[src/rtl/axi_bridge_pkg.sv]
// Shared types for the AXI bridge: B-channel response codes, the write-route
// entry stored per outstanding AW, and a response classification helper.
package axi_bridge_pkg;

    // Route entries are sized for the widest configuration in use; narrower
    // instances zero-extend into them and the constant bits are trimmed.
    localparam int unsigned ROUTE_SEL_W = 8;
    localparam int unsigned ROUTE_ID_W  = 16;

    typedef enum logic [1:0] {
        RESP_OKAY   = 2'b00,
        RESP_EXOKAY = 2'b01,
        RESP_SLVERR = 2'b10,
        RESP_DECERR = 2'b11
    } resp_t;

    typedef struct packed {
        logic [ROUTE_SEL_W-1:0] sel;
        logic [ROUTE_ID_W-1:0]  id;
    } route_t;

    // SLVERR and DECERR both have bit 1 set.
    function automatic logic is_err_resp(input logic [1:0] resp);
        return resp[1];
    endfunction

endpackage

[src/rtl/wresp_route_fifo.sv]
// In-order synchronous FIFO holding one route entry per accepted AW.
// Ports: clk, rst (sync active-high), push/push_data, pop,
//        full/empty (registered), head (entry at the read pointer).
// A push while full is dropped unless a pop happens in the same cycle.
module wresp_route_fifo #(
    parameter int unsigned WIDTH = 24,
    parameter int unsigned DEPTH = 4
) (
    input  logic             clk,
    input  logic             rst,
    input  logic             push,
    input  logic [WIDTH-1:0] push_data,
    input  logic             pop,
    output logic             full,
    output logic             empty,
    output logic [WIDTH-1:0] head
);

    localparam int unsigned PTR_W = $clog2(DEPTH);
    localparam int unsigned CNT_W = $clog2(DEPTH + 1);

    logic [WIDTH-1:0] mem_q [DEPTH];
    logic [WIDTH-1:0] mem_d [DEPTH];
    logic [PTR_W-1:0] wr_ptr_q, wr_ptr_d;
    logic [PTR_W-1:0] rd_ptr_q, rd_ptr_d;
    logic [CNT_W-1:0] count_q, count_d;
    logic             full_q, full_d;
    logic             empty_q, empty_d;
    logic             do_push, do_pop;

    // Next-state: pointers wrap naturally because DEPTH is a power of two.
    always_comb begin
        do_pop   = pop && !empty_q;
        do_push  = push && (!full_q || do_pop);
        mem_d    = mem_q;
        wr_ptr_d = wr_ptr_q;
        rd_ptr_d = rd_ptr_q;
        if (do_push) begin
            mem_d[wr_ptr_q] = push_data;
            wr_ptr_d        = wr_ptr_q + PTR_W'(1);
        end
        if (do_pop) begin
            rd_ptr_d = rd_ptr_q + PTR_W'(1);
        end
        count_d = count_q + CNT_W'(do_push) - CNT_W'(do_pop);
        full_d  = (count_d == CNT_W'(DEPTH));
        empty_d = (count_d == '0);
    end

    always_ff @(posedge clk) begin
        if (rst) begin
            for (int i = 0; i < int'(DEPTH); i++) begin
                mem_q[i] <= '0;
            end
            wr_ptr_q <= '0;
            rd_ptr_q <= '0;
            count_q  <= '0;
            full_q   <= 1'b0;
            empty_q  <= 1'b1;
        end else begin
            mem_q    <= mem_d;
            wr_ptr_q <= wr_ptr_d;
            rd_ptr_q <= rd_ptr_d;
            count_q  <= count_d;
            full_q   <= full_d;
            empty_q  <= empty_d;
        end
    end

    assign full  = full_q;
    assign empty = empty_q;
    assign head  = mem_q[rd_ptr_q];

endmodule

[src/rtl/axi_wresp_router.sv]
// Routes B responses from NUM_SLAVES slaves back to master M1 in AW order.
// Ports: ACLK/ARESET (sync active-high); aw_push/aw_sel/aw_id enqueue a
//        route, aw_full back-pressures the AW decoder; w_done counts
//        completed write bursts; BID/BRESP/BVALID/BREADY_M1 is the registered
//        master B port; BID_S/BRESP_S/BVALID_S/BREADY_S are the packed slave
//        B ports (BREADY_S is combinational); stop/stop_clr is the sticky
//        error flag. Select values >= NUM_SLAVES answer DECERR locally.
// Option: define WRESP_ID_CHECK_EN to replace a slave response whose BID
//         disagrees with the recorded AWID by SLVERR on the recorded ID.
module axi_wresp_router
    import axi_bridge_pkg::*;
#(
    parameter int unsigned NUM_SLAVES = 2,
    parameter int unsigned DEPTH      = 4,
    parameter int unsigned ID_W       = 4,
    parameter int unsigned IDS_W      = 8,
    parameter int unsigned SEL_W      = $clog2(NUM_SLAVES + 1)
) (
    input  logic                        ACLK,
    input  logic                        ARESET,
    input  logic                        aw_push,
    input  logic [SEL_W-1:0]            aw_sel,
    input  logic [ID_W-1:0]             aw_id,
    output logic                        aw_full,
    input  logic                        w_done,
    output logic [ID_W-1:0]             BID_M1,
    output logic [1:0]                  BRESP_M1,
    output logic                        BVALID_M1,
    input  logic                        BREADY_M1,
    input  logic [NUM_SLAVES*IDS_W-1:0] BID_S,
    input  logic [NUM_SLAVES*2-1:0]     BRESP_S,
    input  logic [NUM_SLAVES-1:0]       BVALID_S,
    output logic [NUM_SLAVES-1:0]       BREADY_S,
    output logic                        stop,
    input  logic                        stop_clr
);

    localparam int unsigned CNT_W = $clog2(DEPTH + 1);

    route_t                     push_ent, head;
    logic [$bits(route_t)-1:0]  head_raw;
    logic                       fifo_full, fifo_empty;

    logic [IDS_W-1:0]           bid_s_arr   [NUM_SLAVES];
    logic [1:0]                 bresp_s_arr [NUM_SLAVES];

    logic [CNT_W-1:0]           wcnt_q, wcnt_d;
    logic                       obuf_valid_q, obuf_valid_d;
    logic [ID_W-1:0]            bid_q, bid_d;
    logic [1:0]                 bresp_q, bresp_d;
    logic                       stop_q, stop_d;

    logic                       eligible, can_load, head_dflt;
    logic                       real_load, dflt_load, load;
    logic [NUM_SLAVES-1:0]      bready_s_c;
    logic [IDS_W-1:0]           slv_bid;
    logic [1:0]                 slv_resp;
    logic [ID_W-1:0]            load_id;
    logic [1:0]                 load_resp;

    assign push_ent = '{sel: ROUTE_SEL_W'(aw_sel), id: ROUTE_ID_W'(aw_id)};
    assign head     = route_t'(head_raw);

    wresp_route_fifo #(
        .WIDTH ($bits(route_t)),
        .DEPTH (DEPTH)
    ) u_route_fifo (
        .clk       (ACLK),
        .rst       (ARESET),
        .push      (aw_push),
        .push_data (push_ent),
        .pop       (load),
        .full      (fifo_full),
        .empty     (fifo_empty),
        .head      (head_raw)
    );

    // Unpack the slave B buses.
    always_comb begin
        for (int i = 0; i < int'(NUM_SLAVES); i++) begin
            bid_s_arr[i]   = BID_S[i*IDS_W +: IDS_W];
            bresp_s_arr[i] = BRESP_S[i*2 +: 2];
        end
    end

    // Head-of-queue mux, load decision and next-state of wcnt/obuf/stop.
    always_comb begin
        eligible   = !fifo_empty && (wcnt_q != '0);
        can_load   = eligible && (!obuf_valid_q || BREADY_M1);
        head_dflt  = (head.sel >= ROUTE_SEL_W'(NUM_SLAVES));
        bready_s_c = '0;
        real_load  = 1'b0;
        slv_bid    = '0;
        slv_resp   = '0;
        for (int i = 0; i < int'(NUM_SLAVES); i++) begin
            if (can_load && !head_dflt && (head.sel == ROUTE_SEL_W'(i))) begin
                bready_s_c[i] = 1'b1;
                if (BVALID_S[i]) begin
                    real_load = 1'b1;
                    slv_bid   = bid_s_arr[i];
                    slv_resp  = bresp_s_arr[i];
                end
            end
        end
        dflt_load = can_load && head_dflt;
        load      = real_load || dflt_load;

        load_id   = ID_W'(slv_bid);
        load_resp = slv_resp;
`ifdef WRESP_ID_CHECK_EN
        // A slave answering with the wrong ID is reported on the expected ID.
        if (real_load && (ID_W'(slv_bid) != ID_W'(head.id))) begin
            load_id   = ID_W'(head.id);
            load_resp = RESP_SLVERR;
        end
`endif
        if (dflt_load) begin
            load_id   = ID_W'(head.id);
            load_resp = RESP_DECERR;
        end

        // Completed W bursts not yet answered; saturates at DEPTH.
        wcnt_d = wcnt_q;
        if (w_done && !load) begin
            if (wcnt_q != CNT_W'(DEPTH)) begin
                wcnt_d = wcnt_q + CNT_W'(1);
            end
        end else if (!w_done && load) begin
            wcnt_d = wcnt_q - CNT_W'(1);
        end

        // One-entry output buffer; payload returns to zero once drained.
        obuf_valid_d = obuf_valid_q;
        bid_d        = bid_q;
        bresp_d      = bresp_q;
        if (load) begin
            obuf_valid_d = 1'b1;
            bid_d        = load_id;
            bresp_d      = load_resp;
        end else if (obuf_valid_q && BREADY_M1) begin
            obuf_valid_d = 1'b0;
            bid_d        = '0;
            bresp_d      = '0;
        end

        // Set beats clear when both happen together.
        stop_d = stop_q;
        if (stop_clr) begin
            stop_d = 1'b0;
        end
        if (load && is_err_resp(load_resp)) begin
            stop_d = 1'b1;
        end
    end

    always_ff @(posedge ACLK) begin
        if (ARESET) begin
            wcnt_q       <= '0;
            obuf_valid_q <= 1'b0;
            bid_q        <= '0;
            bresp_q      <= '0;
            stop_q       <= 1'b0;
        end else begin
            wcnt_q       <= wcnt_d;
            obuf_valid_q <= obuf_valid_d;
            bid_q        <= bid_d;
            bresp_q      <= bresp_d;
            stop_q       <= stop_d;
        end
    end

    assign aw_full   = fifo_full;
    assign BVALID_M1 = obuf_valid_q;
    assign BID_M1    = bid_q;
    assign BRESP_M1  = bresp_q;
    assign BREADY_S  = bready_s_c;
    assign stop      = stop_q;

endmodule
[config.mk]
export PLATFORM = ihp-sg13g2
export DESIGN_NAME = axi_wresp_router
export DESIGN_NICKNAME = d
export VERILOG_FILES = /design/src/rtl/axi_bridge_pkg.sv /design/src/rtl/wresp_route_fifo.sv /design/src/rtl/axi_wresp_router.sv
export SDC_FILE = /design/constraint.sdc
export NUM_CORES = 1
export LEC_CHECK = 0
export ABC_AREA = 1
export BUFFER_PORTS_ARGS = -buffer_cell sg13g2_buf_2
export CAP_MARGIN = 5
export CORE_MARGIN = 20
export CORE_UTILIZATION = 40
export DETAILED_ROUTE_END_ITERATION = 8
export PLACE_DENSITY = 0.64
export SLEW_MARGIN = 5
export SYNTH_ARGS = -nofsm -noshare
export SYNTH_HDL_FRONTEND = slang
export SYNTH_HIERARCHICAL = 1
export SYNTH_SLANG_ARGS = --single-unit
[constraint.sdc]
create_clock -name ACLK -period 3 [get_ports ACLK]
set_clock_uncertainty 0.2 [all_clocks]
set_input_delay 0.15 -clock ACLK [delete_from_list [all_inputs] [get_ports ACLK]]
set_output_delay 0.15 -clock ACLK [all_outputs]
set_load 0.005 [all_outputs]
[ihp-sg13g2_excerpts/config.mk]
# Some lines of ihp-sg13g2/config.mk
# The design's config.mk overrides what is set with ?=.
export DONT_USE_CELLS += \
sg13g2_lgcp_1 \
sg13g2_sighold \
sg13g2_slgcp_1 \
sg13g2_dfrbp_2
export CORE_MARGIN ?= 17.5
export PLACE_DENSITY ?= 0.65
export MIN_ROUTING_LAYER    ?= Metal2
export MAX_ROUTING_LAYER    ?= Metal5
[ihp-sg13g2_excerpts/tech.lef]
# Some lines of ihp-sg13g2/lef/sg13g2_tech.lef
LAYER Metal1
  TYPE ROUTING ;
  DIRECTION HORIZONTAL ;
  PITCH 0.42 ;
  WIDTH 0.16 ;
END Metal1
LAYER Metal2
  TYPE ROUTING ;
  DIRECTION VERTICAL ;
  PITCH 0.48 ;
  WIDTH 0.20 ;
END Metal2
LAYER Metal3
  TYPE ROUTING ;
  DIRECTION HORIZONTAL ;
  PITCH 0.42 ;
  WIDTH 0.20 ;
END Metal3
LAYER Metal4
  TYPE ROUTING ;
  DIRECTION VERTICAL ;
  PITCH 0.48 ;
  WIDTH 0.20 ;
END Metal4
LAYER Metal5
  TYPE ROUTING ;
  DIRECTION HORIZONTAL ;
  PITCH 0.42 ;
  WIDTH 0.20 ;
END Metal5
# Some lines of ihp-sg13g2/lef/sg13g2_stdcell.lef
SITE CoreSite
  CLASS CORE ;
  SIZE 0.48 BY 3.78 ;
END CoreSite
[ihp-sg13g2_excerpts/setRC.tcl]
# Some lines of ihp-sg13g2/setRC.tcl
# Resistance in kohm and capacitance in pF, per um of wire. Final timing uses extracted values instead.
set_layer_rc -layer Metal2 -resistance 2.53519E-03 -capacitance 1.69121E-04
set_layer_rc -layer Metal3 -resistance 1.54329E-03 -capacitance 1.82832E-04
set_layer_rc -layer Metal4 -resistance 6.31424E-04 -capacitance 1.66454E-04
set_layer_rc -layer Metal5 -resistance 6.84051E-04 -capacitance 8.57431E-05
set_wire_rc -signal -resistance 2.07259E-03 -capacitance 1.73072E-04
set_wire_rc -clock -resistance 2.48603E-03 -capacitance 1.44812E-04
[ihp-sg13g2_excerpts/cells.lib]
/* Parts of the Liberty data used for synthesis and timing (excerpt, values as in the source).
   Cells: for some kinds of gate, the type with the most instances after synthesis of run 1. Some
   cells of the worst setup path after layout of run 1 are included. Some of that path's arcs have
   their delay table, with only the index points near the path's slews and loads. Where several
   tables fit an arc's edges, the slowest sets its delay; tables that set no delay on this path are
   left out. Further tables are examples, with their first few index points only. Everything else is
   left out. */
/* ihp-sg13g2/lib/sg13g2_stdcell_typ_1p20V_25C.lib */
library (sg13g2_stdcell_typ_1p20V_25C) {
  delay_model : table_lookup;
  capacitive_load_unit (1,pf);
  leakage_power_unit : "1pW";
  time_unit : "1ns";
  voltage_unit : "1V";
  nom_temperature : 25;
  nom_voltage : 1.2;
  operating_conditions (sg13g2_stdcell_typ_1p20V_25C) {
    process : 1;
    temperature : 25;
    voltage : 1.2;
  }
  power_lut_template (POWER_7x7ds1) {
    variable_1 : input_transition_time;
    variable_2 : total_output_net_capacitance;
  }
  lu_table_template (TIMING_DELAY_7x7ds1) {
    variable_1 : input_net_transition;
    variable_2 : total_output_net_capacitance;
  }
  power_lut_template (passive_POWER_7x1ds1) {
    variable_1 : input_transition_time;
  }
  cell (sg13g2_a21oi_1) {
    area : 9.072;
    cell_leakage_power : 114.477;
    pin (Y) {
      direction : "output";
      function : "!((A1*A2)+B1)";
      timing () {
        related_pin : "B1";
        timing_sense : negative_unate;
        timing_type : combinational;
        when : "(A1 * !A2)";
        cell_rise (TIMING_DELAY_7x7ds1) {
          index_1 ("0.0966, 0.174, 0.3294");
          index_2 ("0.001, 0.0234");
          values ( \
            "0.0714742, 0.213119", \
            "0.0880628, 0.246723", \
            "0.110441, 0.306734" \
          );
        }
      }
      internal_power () {
        related_pin : "B1";
        rise_power (POWER_7x7ds1) {
          index_1 ("0.0186, 0.0966, 0.174");
          index_2 ("0.001, 0.0234, 0.039");
          values ( \
            "0.00220478, 0.00264468, 0.0026041", \
            "0.00214634, 0.00240001, 0.00244723", \
            "0.00229774, 0.00232475, 0.00238325" \
          );
        }
      }
    }
    pin (A1) {
      direction : "input";
      capacitance : 0.00301392;
      rise_capacitance : 0.00298592;
      fall_capacitance : 0.00304192;
    }
    pin (A2) {
      direction : "input";
      capacitance : 0.00304949;
      rise_capacitance : 0.00309582;
      fall_capacitance : 0.00300316;
    }
    pin (B1) {
      direction : "input";
      capacitance : 0.00287829;
      rise_capacitance : 0.0029488;
      fall_capacitance : 0.00280779;
    }
  }
  cell (sg13g2_buf_1) {
    area : 7.2576;
    pin (X) {
      direction : "output";
      function : "A";
      timing () {
        related_pin : "A";
        timing_sense : positive_unate;
        timing_type : combinational;
        cell_fall (TIMING_DELAY_7x7ds1) {
          index_1 ("0.0186, 0.0966, 0.174, 0.3294");
          index_2 ("0.001, 0.0234, 0.039");
          values ( \
            "0.0526983, 0.107891, 0.142774", \
            "0.0854813, 0.142136, 0.177085", \
            "0.105421, 0.163464, 0.198522", \
            "0.132725, 0.194589, 0.229552" \
          );
        }
      }
    }
    pin (A) {
      direction : "input";
      capacitance : 0.00226339;
      rise_capacitance : 0.00229273;
      fall_capacitance : 0.00223405;
    }
  }
  cell (sg13g2_dfrbpq_1) {
    area : 48.9888;
    cell_leakage_power : 510.516;
    pin (Q) {
      direction : "output";
      function : "IQ";
      timing () {
        related_pin : "CLK";
        timing_sense : non_unate;
        timing_type : rising_edge;
        cell_rise (TIMING_DELAY_7x7ds1) {
          index_1 ("0.0186, 0.0966");
          index_2 ("0.0234, 0.039, 0.0648, 0.108");
          values ( \
            "0.221556, 0.264872, 0.336742, 0.456284", \
            "0.259702, 0.303134, 0.374646, 0.494267" \
          );
        }
      }
    }
    pin (CLK) {
      direction : "input";
      capacitance : 0.00276968;
      rise_capacitance : 0.00296935;
      fall_capacitance : 0.00253673;
      internal_power () {
        rise_power (passive_POWER_7x1ds1) {
          index_1 ("0.0186, 0.0966, 0.174");
          values ( \
            "0.0110468, 0.0106605, 0.0106869" \
          );
        }
      }
    }
    pin (D) {
      direction : "input";
      capacitance : 0.00141962;
      rise_capacitance : 0.00140953;
      fall_capacitance : 0.00142972;
    }
    pin (RESET_B) {
      direction : "input";
      capacitance : 0.00508666;
      rise_capacitance : 0.00509659;
      fall_capacitance : 0.00507838;
    }
    ff (IQ,IQN) {
      clear : "RESET_B'";
      clocked_on : "CLK";
      next_state : "D";
    }
  }
  cell (sg13g2_inv_1) {
    area : 5.4432;
    cell_leakage_power : 63.0032;
    pin (Y) {
      direction : "output";
      function : "!(A)";
    }
    pin (A) {
      direction : "input";
      capacitance : 0.00286745;
      rise_capacitance : 0.0029192;
      fall_capacitance : 0.00281571;
    }
  }
  cell (sg13g2_nand2_1) {
    area : 7.2576;
    cell_leakage_power : 81.2456;
    pin (Y) {
      direction : "output";
      function : "!(A*B)";
    }
    pin (A) {
      direction : "input";
      capacitance : 0.00288593;
      rise_capacitance : 0.00292764;
      fall_capacitance : 0.00284422;
    }
    pin (B) {
      direction : "input";
      capacitance : 0.00297812;
      rise_capacitance : 0.00309603;
      fall_capacitance : 0.0028602;
    }
  }
  cell (sg13g2_nand2_2) {
    area : 10.8864;
    pin (Y) {
      direction : "output";
      function : "!(A*B)";
      timing () {
        related_pin : "A";
        timing_sense : negative_unate;
        timing_type : combinational;
        cell_fall (TIMING_DELAY_7x7ds1) {
          index_1 ("0.0186, 0.0966");
          index_2 ("0.001, 0.0468, 0.078");
          values ( \
            "0.027759, 0.128487, 0.194985", \
            "0.0486642, 0.169885, 0.237191" \
          );
        }
      }
    }
    pin (A) {
      direction : "input";
      capacitance : 0.00559162;
      rise_capacitance : 0.00568422;
      fall_capacitance : 0.00549903;
    }
    pin (B) {
      direction : "input";
      capacitance : 0.00571313;
      rise_capacitance : 0.00595231;
      fall_capacitance : 0.00547395;
    }
  }
  cell (sg13g2_nor2_2) {
    area : 10.8864;
    pin (Y) {
      direction : "output";
      function : "!(A+B)";
      timing () {
        related_pin : "B";
        timing_sense : negative_unate;
        timing_type : combinational;
        cell_rise (TIMING_DELAY_7x7ds1) {
          index_1 ("0.0186, 0.0966, 0.174");
          index_2 ("0.001, 0.0234");
          values ( \
            "0.0310609, 0.0993172", \
            "0.0515849, 0.133242", \
            "0.062146, 0.161613" \
          );
        }
      }
    }
    pin (A) {
      direction : "input";
      capacitance : 0.00580332;
      rise_capacitance : 0.0057576;
      fall_capacitance : 0.00584904;
    }
    pin (B) {
      direction : "input";
      capacitance : 0.00560432;
      rise_capacitance : 0.00575112;
      fall_capacitance : 0.00545751;
    }
  }
  cell (sg13g2_o21ai_1) {
    area : 9.072;
    cell_leakage_power : 126.64;
    pin (Y) {
      direction : "output";
      function : "!((A1+A2)*B1)";
      timing () {
        related_pin : "A2";
        timing_sense : negative_unate;
        timing_type : combinational;
        cell_rise (TIMING_DELAY_7x7ds1) {
          index_1 ("0.0966, 0.174");
          index_2 ("0.001, 0.0234");
          values ( \
            "0.0878974, 0.251992", \
            "0.108542, 0.286795" \
          );
        }
      }
    }
    pin (A1) {
      direction : "input";
      capacitance : 0.00337155;
      rise_capacitance : 0.00346418;
      fall_capacitance : 0.00327892;
    }
    pin (A2) {
      direction : "input";
      capacitance : 0.0033406;
      rise_capacitance : 0.00352754;
      fall_capacitance : 0.00315366;
    }
    pin (B1) {
      direction : "input";
      capacitance : 0.00320963;
      rise_capacitance : 0.00329962;
      fall_capacitance : 0.00311964;
    }
  }
}
=== Word level (Yosys, flattened, before mapping) ===
Index checks and enable logic that the tools add are counted.

* Add/sub/neg operators: 6
* Order comparisons: 4
* Equal/unequal tests: 4
* Muxes and demuxes: 33
* Bitwise operators: 2
* Reductions and logical operators: 29

{| class="wikitable"
|+ Operators with widths
! kind !! count
|-
| bitwise mux 96 bit || 1
|-
| two-way mux 24 bit || 3
|-
| binary-select mux 24 bit (select 2 bit) || 1
|-
| demux 24 bit (select 2 bit) || 1
|-
| two-way mux 4 bit || 7
|-
| two-way mux 2 bit || 7
|-
| logical AND 1 bit || 13
|-
| two-way mux 1 bit || 10
|-
| two-way mux 3 bit || 3
|-
| == test 8 x 1 -> 1 bit, second input constant || 1
|-
| >= comparator 8 x 2 -> 1 bit, second input constant || 1
|-
| zero test 8 bit || 1
|-
| >= comparator 3 bit, second input constant || 2
|-
| zero test 1 bit || 6
|-
| inverter 2 -> 3 bit || 2
|-
| nonzero test 2 bit || 3
|-
| adder 2 x 1 -> 2 bit, second input constant || 2
|-
| adder 3 x 1 -> 3 bit || 1
|-
| adder 3 x 1 -> 3 bit, second input constant || 1
|-
| == test 3 bit, second input constant || 1
|-
| zero test 3 bit || 1
|-
| logical OR 1 bit || 3
|-
| < comparator 3 x 1 -> 1 bit, second input constant || 1
|-
| inequality test 3 bit, second input constant || 1
|-
| other kinds (5) || 5
|}

* Bits in registers: 116
* Input port bits: 34
* Output and inout bits: 11
* Word-level logic and storage cells: 92

=== Depth between registers and ports, before layout ===
Gate-level depths: netlist of run 1.

* Word-level depth: 18
* Depth in mapped cells: 21
* Gate-level depth less buffers: 19

=== Hierarchy ===
The synthesis of run 1 kept the hierarchy.

{| class="wikitable"
|+ By module, submodules not included
! module !! times used !! cells each !! area an instance (um2) !! sequential area each (um2)
|-
| wresp_route_fifo || 1 || 601 || 9711.6 || 5143.8
|-
| axi_wresp_router || 1 || 92 || 1297.3 || 538.9
|}

=== Least setup slack after synthesis of run 1 ===
No wires, ideal clock.

* Kind: register to register
* Start point: reg u_route_fifo.rd_ptr_q[1]
* End point: reg u_route_fifo/mem_q[18] (netlist bit)
* Library setup time: 0.123 ns
* Arrival time: 1.914 ns
* Data required time: 2.677 ns
* Path slack: 0.764 ns
* Cell stages (with the launch flop): 20
* Path buffers: 4
* Clock period less this slack: 2.236 ns
* Cells stage by stage: dfrbpq_1 -> buf_1 -> inv_1 -> buf_1 -> a21oi_1 -> a22oi_1 -> nor2_2 -> nand2_1 -> nor2_2 -> nand3_1 -> nor2b_2 -> nor2b_2 -> nand2_2 -> nand2_2 -> a21oi_2 -> nand2_2 -> nor2_2 -> buf_8 -> buf_16 -> a21oi_2

{| class="wikitable"
|+ RTL lines
! item !! RTL line !! text
|-
| start, declared || wresp_route_fifo.sv:25 || <nowiki>logic [PTR_W-1:0] rd_ptr_q, rd_ptr_d;</nowiki>
|-
| start signal, assigned || wresp_route_fifo.sv:63 || <nowiki>rd_ptr_q <= rd_ptr_d;</nowiki>
|-
| end signal, assigned || wresp_route_fifo.sv:61 || <nowiki>mem_q <= mem_d;</nowiki>
|-
| end, declared || wresp_route_fifo.sv:22 || <nowiki>logic [WIDTH-1:0] mem_q [DEPTH];</nowiki>
|}

=== Use of the excerpt's cells after synthesis of run 1 ===
{| class="wikitable"
|+ Cells by type
! library cell !! count !! area of all instances (um2)
|-
| dfrbpq_1 || 116 || 5682.7
|-
| a21oi_1 || 113 || 1025.1
|-
| o21ai_1 || 100 || 907.2
|-
| inv_1 || 92 || 500.8
|-
| nand2_1 || 76 || 551.6
|-
| buf_1 || 24 || 174.2
|-
| nor2_2 || 8 || 87.1
|-
| nand2_2 || 6 || 65.3
|-
| types not in the excerpt (23) || 158 || 2014.9
|-
| total || 693 || 11008.9
|}

=== Cell delays on the worst setup path of the routed design of run 1 ===
Loads are pin plus wire capacitance. Wire resistance can move a delay away from a plain table lookup.

* Kind: register to register
* Clock arrival at the launching flip-flop: 0.3348 ns

{| class="wikitable"
|+ Arcs
! library cell !! arc !! edge in and out !! wire delay to the input (ns) !! input transition (ns) !! load capacitance (pF) !! arc delay (ns)
|-
| dfrbpq_1 || CLK to Q || rise to rise || 0.0000 || 0.0332 || 0.0424 || 0.2810
|-
| inv_2 || A to Y || rise to fall || 0.0005 || 0.1767 || 0.0344 || 0.1223
|-
| buf_1 || A to X || fall to fall || 0.0003 || 0.0967 || 0.0328 || 0.1626
|-
| a21oi_1 || B1 to Y || fall to rise || 0.0006 || 0.1075 || 0.0052 || 0.1011
|-
| a22oi_1 || A1 to Y || rise to fall || 0.0000 || 0.0813 || 0.0067 || 0.0963
|-
| nor2_2 || A to Y || fall to rise || 0.0001 || 0.0717 || 0.0040 || 0.0649
|-
| nand2_1 || B to Y || rise to fall || 0.0000 || 0.0434 || 0.0078 || 0.0725
|-
| nor2_2 || B to Y || fall to rise || 0.0001 || 0.0582 || 0.0198 || 0.1040
|-
| nand2_1 || B to Y || rise to fall || 0.0006 || 0.1009 || 0.0066 || 0.0871
|-
| nor2_2 || B to Y || fall to rise || 0.0001 || 0.0586 || 0.0097 || 0.0706
|-
| nand2_2 || A to Y || rise to fall || 0.0000 || 0.0647 || 0.0100 || 0.0624
|-
| buf_1 || A to X || fall to fall || 0.0001 || 0.0480 || 0.0350 || 0.1463
|-
| o21ai_1 || A2 to Y || fall to rise || 0.0005 || 0.1137 || 0.0071 || 0.1379
|-
| dlygate4sd3_1 || A to X || rise to rise || 0.0000 || 0.1134 || 0.0049 || 0.4058
|-
| a21oi_1 || B1 to Y || rise to fall || 0.0000 || 0.0412 || 0.0028 || 0.0332
|-
| dlygate4sd3_1 || A to X || fall to fall || 0.0000 || 0.0770 || 0.0044 || 0.4032
|-
| nor2_1 || B to Y || fall to rise || 0.0000 || 0.0408 || 0.0037 || 0.0586
|}

* Arrival time: 2.7477 ns
* Data required time: 3.0124 ns
* Path slack: 0.2647 ns

==> results by group, run 1 <==
Routing
  • Remaining antenna violation count after routing: 0
  • Detailed Route WL: 11.4 mm
  • Metal3 Routed Length: 4.94 mm
  • Vias per std cell: 5.12
  • Initial DRC Count: 119
  • Vias: 3156
  • Remaining routing DRC violations: 0
  • Wire length on Metal2: approximately 6.4 mm
  • Metal4 wire length: 99 um
  • Average wire per cell in the routed design: 18.6 um
  • Detailed Routing Iterations Pass 1: 4

Cells and area
  • Cell Count, Final, Fillers Out: 616
  • # fillers: 1006
  • Diode count: 0
  • Fraction of layout instances using a drive strength above 1: 17.4%
  • Area of combinational cells with multiple inputs: 2610 sq um
  • Footprint of the flip-flops and latches: between 3000 and 4000 sq um
  • Total Nets Final: 640
  • Growth of design area from synthesis to finish: 22.6%
  • Post-Layout Inst Area: 8450 sq um

Timing
  • Unrepaired setup endpoints after global routing: false
  • Final setup violation count: 0
  • Maximum clock rate: 366 MHz
  • Min cycle time layout: 2.74 ns
  • Hold slack final: 0.0638 ns
  • Worst-Margin Slew: 0.264 ns
  • Final worst-path cycle share: 91.2%
  • Final setup TNS: 0 ns
  • Slew Viols, Final: 0
  • Worst slew margin: 89.5%
  • Max-fanout violation count: 1
  • Final hold vios: 0

Outcome
  • Violations in the final reports: max-fanout violations
  • Result of the run: complete, but fails checks

GRT
  • Final global-route overflow total: 0
  • Pin count of the biggest net entering global routing: 17
  • GR Util All Layers: between 5 and 6%
  • Global-route wire length before repair: approximately 19 mm
  • Via count of the first global-routing pass: 3161
  • Number of antenna violations at the first check in global routing: 0

Placement
  • Routability cong.: 0.459
  • Instance area after placement: 7480 sq um
  • IO buf count: 36
  • # placed instances: 555
  • HPWL after detailed placement: 8.56 mm

Floorplanning
  • Die H: 171 um
  • I/O pin count: 45
  • Std cell rows: 34
  • Width of the die: around 170 um
  • Tap cell count: 0
  • Starting utilization of the core area: 40.9%
  • Area of the die: around 30000 sq um
  • Area of the placeable core: 16800 sq um

Worst setup path
  • Worst endpoint required time: approximately 3.0 ns
  • Crit Path Category: reg -> reg
  • Arrival time of data at the critical path endpoint: approximately 2.8 ns
  • Reg-to-reg startpoint: u_route_fifo/rd_ptr_q[1]
  • Critical Path Start Type: flip-flop
  • Kind of end point of the critical path: flip-flop
  • Depth of the worst register-to-register path: 16
  • Register-to-register setup slack: 0.26 ns
  • Worst Setup SP: u_route_fifo/rd_ptr_q[1]
  • Critical R2R Capture: BRESP_M1[1]
  • Largest fanout of any net on the critical path: 8

CTS
  • Number of levels the H-tree was split into: 4
  • Clk Latency, worst-skew pair: 0.34 ns
  • Number of buffers created by CTS: 17
  • Bufs on Longest Clock Path: 2
  • Master cell of the clock root buffer: sg13g2_buf_4
  • Clock slew at the register clock pins of the worst setup and hold paths: 0.03 ns
  • CTS sink cnt: 68
  • CTS tree: done

Yosys
  • Number of synthesis warnings: 4
  • Total standard cell area after synthesis: 6890 sq um
  • Mapped Cells: 448
  • Mean cell area of the mapped netlist: approximately 15 sq um

Min path
  • Source of the worst hold timing path: BVALID_S[0]
  • Min-delay worst type: in -> reg
  • Cells on Worst Hold Path: 7
  • Worst Hold End: u_route_fifo/rd_ptr_q[0]

Pwr
  • Power density relative to cell area: between 300 and 400 nW/um^2
  • Largest vdd supply drop: 8.14 mV
  • Leakage power: approximately 0.57 uW

Flow run
  • Maximum capacitance violations: 0
registers in the layout, summed over array words and instances (netlist names):
signal	cells
u_route_fifo/rd_ptr_q	2
wcnt_q	3
u_route_fifo/full	1
u_route_fifo/count_q	3
u_route_fifo/wr_ptr_q	2
BVALID_M1	1
u_route_fifo/empty	1
BID_M1	4
BRESP_M1	2
stop	1
u_route_fifo/mem_q	48
area by class of cell:
type / count / share of cell area (%)
Clock buffer: 17 / 4.64
Clock inverter: 12 / 0.773
Inverter: 59 / 4.06
Multi-Input combinational cell: 273 / 30.9
Sequential cell: 68 / 39.4
Tie cell: 86 / 7.39
Timing Repair Buffer: 101 / 12.8
timing repair:
item | in CTS | in global routing
hold buffers | 30 | 0
hold endpoints to repair | 43 | 0
setup endpoints to repair | 0 | 26
gates resized for setup | 0 | 4
setup buffers | 0 | 2
per-stage QoR:
step                      setup WS [ns]  util, %  power [uW]
final                             0.265     50.2        2840
after global routing            0.00145     50.2        2990
after CTS                         0.129     50.0        2860
after detailed placement          0.141     44.4        2070
after global placement            0.187     44.4        2060
after floorplan                   0.804        -        1950
layout by cell type, fill, tap and decap left out:
cell	instances
sg13g2_nor2_2	8
sg13g2_nor3_2	2
sg13g2_inv_4	1
sg13g2_buf_4	1
sg13g2_nor2b_1	7
sg13g2_dlygate4sd3_1	30
sg13g2_buf_2	41
sg13g2_nor2b_2	4
sg13g2_a22oi_1	12
sg13g2_buf_1	30
sg13g2_nand3_1	10
sg13g2_a21oi_1	64
sg13g2_a21oi_2	23
sg13g2_dfrbpq_1	68
sg13g2_a221oi_1	5
sg13g2_nor3_1	5
sg13g2_xnor2_1	2
sg13g2_nand2_2	6
sg13g2_nand2b_2	2
sg13g2_nand2_1	52
sg13g2_nand4_1	1
sg13g2_buf_8	16
sg13g2_nand3b_1	1
sg13g2_inv_8	1
sg13g2_tiehi	68
sg13g2_inv_2	2
sg13g2_inv_1	67
sg13g2_nand2b_1	3
sg13g2_tielo	18
sg13g2_nor2_1	14
sg13g2_o21ai_1	52
layer usage:
layer / vias up / global-route usage [%] / part of all wire [%]
Metal5: - / 0 / 0
Metal2: 1383 / 14.3 / 56
Metal3: 20 / 8.41 / 43
Metal1: 1753 / - / -
Metal4: 0 / 0 / 0.87
how the worst max path moves through the flow:
| stage | slack, ns | depth (start not counted) | endpoint |
|---|---|---|---|
| after floorplan | 0.80 | 19 | u_route_fifo/mem_q[18] |
| after global placement | 0.19 | 18 | u_route_fifo/mem_q[0] |
| after detailed placement | 0.14 | 18 | u_route_fifo/mem_q[51] |
| after CTS | 0.13 | 18 | u_route_fifo/mem_q[1] |
| after global routing | 0.001 | 18 | u_route_fifo/mem_q[2] |
| final | 0.26 | 16 | BRESP_M1[1] |
critical path, cell delays in order, from the launching register on:
cell and delay [ns]:
sg13g2_dfrbpq_1 0.28, sg13g2_inv_2 0.12, sg13g2_buf_1 0.16, sg13g2_a21oi_1 0.10
sg13g2_a22oi_1 0.10, sg13g2_nor2_2 0.06, sg13g2_nand2_1 0.07, sg13g2_nor2_2 0.10
sg13g2_nand2_1 0.09, sg13g2_nor2_2 0.07, sg13g2_nand2_2 0.06, sg13g2_buf_1 0.15
sg13g2_o21ai_1 0.14, sg13g2_dlygate4sd3_1 0.41, sg13g2_a21oi_1 0.03, sg13g2_dlygate4sd3_1 0.40
sg13g2_nor2_1 0.06
power by group:
part	internal [uW]	switching (uW)
Clock	414	264
Sequential	1420	65.5
Combinational	315	362
Total	2150	691
Power figures use the tool's default switching activity.
==> inputs of run 2 (changes only) <==
--- a/config.mk
+++ b/config.mk
@@ -11,9 +11,8 @@
 export CORE_MARGIN = 20
 export CORE_UTILIZATION = 40
 export DETAILED_ROUTE_END_ITERATION = 8
-export PLACE_DENSITY = 0.64
+export PLACE_DENSITY = 0.69
 export SLEW_MARGIN = 5
 export SYNTH_ARGS = -nofsm -noshare
 export SYNTH_HDL_FRONTEND = slang
-export SYNTH_HIERARCHICAL = 1
 export SYNTH_SLANG_ARGS = --single-unit
==> results by group, run 2 <==
Timing
  • Worst slew margin: 85.8%
  • Final setup TNS: 0 ns
  • Min cycle time layout: 2.36 ns
  • Slew Viols, Final: 0
  • Unrepaired setup endpoints after global routing: false
  • Final hold vios: 0
  • Worst-Margin Slew: around 0.35 ns
  • Max-fanout violation count: 0
  • Final setup violation count: 0
  • Maximum clock rate: 423 MHz
  • Final worst-path cycle share: about four fifths

Floorplanning
  • Width of the die: 143 um
  • Area of the placeable core: 10000 sq um
  • Tap cell count: 0
  • Die H: approximately 140 um
  • Starting utilization of the core area: 41.9%
  • Area of the die: 20300 sq um
  • I/O pin count: 45
  • Std cell rows: 26

Routing
  • Average wire per cell in the routed design: 20.4 um
  • Detailed Route WL: between 8 and 9 mm
  • Vias per std cell: 5.22
  • Remaining antenna violation count after routing: 0
  • Remaining routing DRC violations: 0
  • Initial DRC Count: ~120
  • Vias: between 2k and 2.5k
  • Detailed Routing Iterations Pass 1: 4

Worst setup path
  • Arrival time of data at the critical path endpoint: 2.27 ns
  • Slowest cell on the critical path: sg13g2_nand3_1
  • Critical R2R Capture: u_route_fifo.mem_q[75]
  • Kind of end point of the critical path: flip-flop
  • Reg-to-reg startpoint: u_route_fifo.rd_ptr_q[0]
  • Largest fanout of any net on the critical path: 8
  • Crit Path Category: reg -> reg
  • Critical Path Start Type: flip-flop
  • Crit path largest cell delay: 0.27 ns
  • Depth of the worst register-to-register path: 13
  • Worst endpoint required time: 2.91 ns
  • Chain of cells forming the critical path: buf_1 -> inv_8 -> buf_1 -> nand2_1 -> nand3_1 -> nand2_1 -> nand3_1 -> nor2b_2 -> a21oi_2 -> nand3_1 -> buf_1 -> o21ai_1 -> a21oi_1
  • Register-to-register setup slack: 0.64 ns
  • Total buffers and inverters traversed by the critical path: 4
  • Kind of cell adding the most delay to the critical path: simple AND/OR/NAND/NOR gates

Min path
  • Source of the worst hold timing path: w_done
  • Min-delay worst type: in -> reg
  • Worst Hold End: wcnt_q[1]
  • Cells on Worst Hold Path: 5

Placement
  • Instance area after placement: 4790 sq um
  • IO buf count: 36
  • Routability cong.: 0.488
  • HPWL after detailed placement: a little over 6 mm

CTS
  • # resized after CTS: 0
  • Number of levels the H-tree was split into: 3
  • Clock slew at the register clock pins of the worst setup and hold paths: 0.05 ns
  • Number of buffers created by CTS: 9
  • Post-CTS setup-driven buffer insertion count: 0
  • CTS tree: done
  • Post-cts hold buffer count: 22
  • Bufs on Longest Clock Path: 2
  • Clk Latency, worst-skew pair: roughly 0.23 ns
  • CTS sink cnt: 44
  • Master cell of the clock root buffer: sg13g2_buf_4

GRT
  • GR Util All Layers: 5.77%
  • Final global-route overflow total: 0
  • Global-route wire length before repair: 12.9 mm
  • Metal3 usage: under 10%
  • Number of antenna violations at the first check in global routing: 0
  • Via count of the first global-routing pass: between 2k and 2.5k
  • Fraction of Metal4 tracks used by global routing: 0%
  • GR peak layer: Metal2
  • Pin count of the biggest net entering global routing: 9
  • Metal2 usage in global routing: 15.4%

Yosys
  • Synth Flop Type: sg13g2_dfrbpq_1
  • Dominant cell type by area after synthesis: sg13g2_dfrbpq_1
  • Mapped Cells: 283
  • List of most frequent post-synthesis cells: sg13g2_a21oi_1, sg13g2_dfrbpq_1, sg13g2_inv_1
  • Number of synthesis warnings: 1
  • Total standard cell area after synthesis: ~4200 sq um
  • Most common cell in the synthesized netlist: sg13g2_a21oi_1
  • Flip-flop and latch count after synthesis: 44
  • Mean cell area of the mapped netlist: 14.9 sq um
  • Number of distinct library cell variants in the gate-level netlist after synthesis: 22
  • Sequential-to-total area share from yosys stat: 51.2%
  • Main area contributors after synthesis: sg13g2_dfrbpq_1, sg13g2_a21oi_1, sg13g2_o21ai_1, sg13g2_inv_1, sg13g2_nand2_1
  • Top-area cell type share of the netlist area: 51.2%

Outcome
  • Result of the run: completed

Cells and area
  • Register with the most flip-flops: u_route_fifo.mem_q
  • Total Nets Final: 430
  • Max reg flops: 24
  • Footprint of the flip-flops and latches: ~2200 sq um
  • # fillers: approximately 600
  • Growth of design area from synthesis to finish: 25.8%
  • Commonest cells after routing, fill and taps aside: sg13g2_a21oi_1, sg13g2_inv_1, sg13g2_dfrbpq_1, sg13g2_tiehi, sg13g2_o21ai_1
  • Diode count: 0
  • Fraction of layout instances using a drive strength above 1: 14.8%
  • Leading cell type in the layout, fill and taps excluded: sg13g2_a21oi_1
  • Post-Layout Inst Area: roughly 5300 sq um
  • Area of combinational cells with multiple inputs: 1630 sq um

Pwr
  • Leakage power: ~0.32 uW
  • Largest vdd supply drop: 4.09 mV
  • Power density relative to cell area: 342 nW/um^2

Flow run
  • Maximum capacitance violations: 0
-- run 2: layout make-up --
cell class                 instances  area share, %
timing repair buffer              71           14.7
clock buffer                       9           2.46
clock inverter                     4          0.411
inverter                          46           5.00
multi-input combinational        180           30.7
sequential                        44           40.7
tie                               44           6.03
-- run 2: how the worst max path moves through the flow --
stage	start	endpoint	slack, ns	cells after the start
2_1_floorplan	u_route_fifo.rd_ptr_q[0]	u_route_fifo.mem_q[49]	1.38	14
5_1_grt	u_route_fifo.rd_ptr_q[0]	u_route_fifo.mem_q[72]	0.38	13
3_3_place_gp	u_route_fifo.rd_ptr_q[0]	u_route_fifo.mem_q[73]	0.67	13
4_1_cts	u_route_fifo.rd_ptr_q[0]	u_route_fifo.mem_q[75]	0.62	13
3_5_place_dp	u_route_fifo.rd_ptr_q[0]	u_route_fifo.mem_q[75]	0.64	13
6_report	u_route_fifo.rd_ptr_q[0]	u_route_fifo.mem_q[75]	0.64	13
-- run 2: per-layer routing --
metal   wire [um]  part of all wire (%)  up-vias
Metal1          -                     -     1150
Metal4        110                   1.4        0
Metal3       3310                    41       29
Metal5          0                     0        -
Metal2       4690                    58      897
-- run 2: logic make-up (layout without fill, tap and decap cells) --
group / after synthesis / after routing / share of synthesized area (%)
AO/OA/AOI/OAI: 99 / 99 / 22.2
XOR/XNOR: 4 / 4 / 1.38
buffers and inverters: 58 / 130 / 10.0
flip-flops: 44 / 44 / 51.2
other: 1 / 44 / 0.172
AND/OR/NAND/NOR: 77 / 77 / 15.0
-- run 2: report_power, final --
group	internal [uW]	switching (uW)	total [uW]
sequential	971	55.9	1030
clock	114	135	249
combinational	225	311	536
total	1310	501	1810
-- run 2: through the flow --
step | setup WS, ns | total power [uW] | utilization, % | hold slack (ns) | instances
finish | 0.637 | 1810 | 52.7 | 0.0293 | 398
CTS | 0.621 | 1820 | 52.7 | 0.0216 | 398
detailed placement | 0.637 | 1530 | 47.7 | 0.0772 | 363
global placement | 0.672 | 1510 | 47.7 | 0.0726 | 363
floorplan | 1.38 | 1410 | - | 0.00272 | 326
global route | 0.379 | 1920 | 52.7 | 0.0405 | 398
-- run 2: worst register-to-register path: cells and delay by family, from the launching register on --
| family | cells | stage delay [ns] |
|---|---|---|
| flops | 1 | 0.26 |
| compound gates | 3 | 0.30 |
| simple gates | 6 | 0.90 |
| buf+inv | 4 | 0.60 |
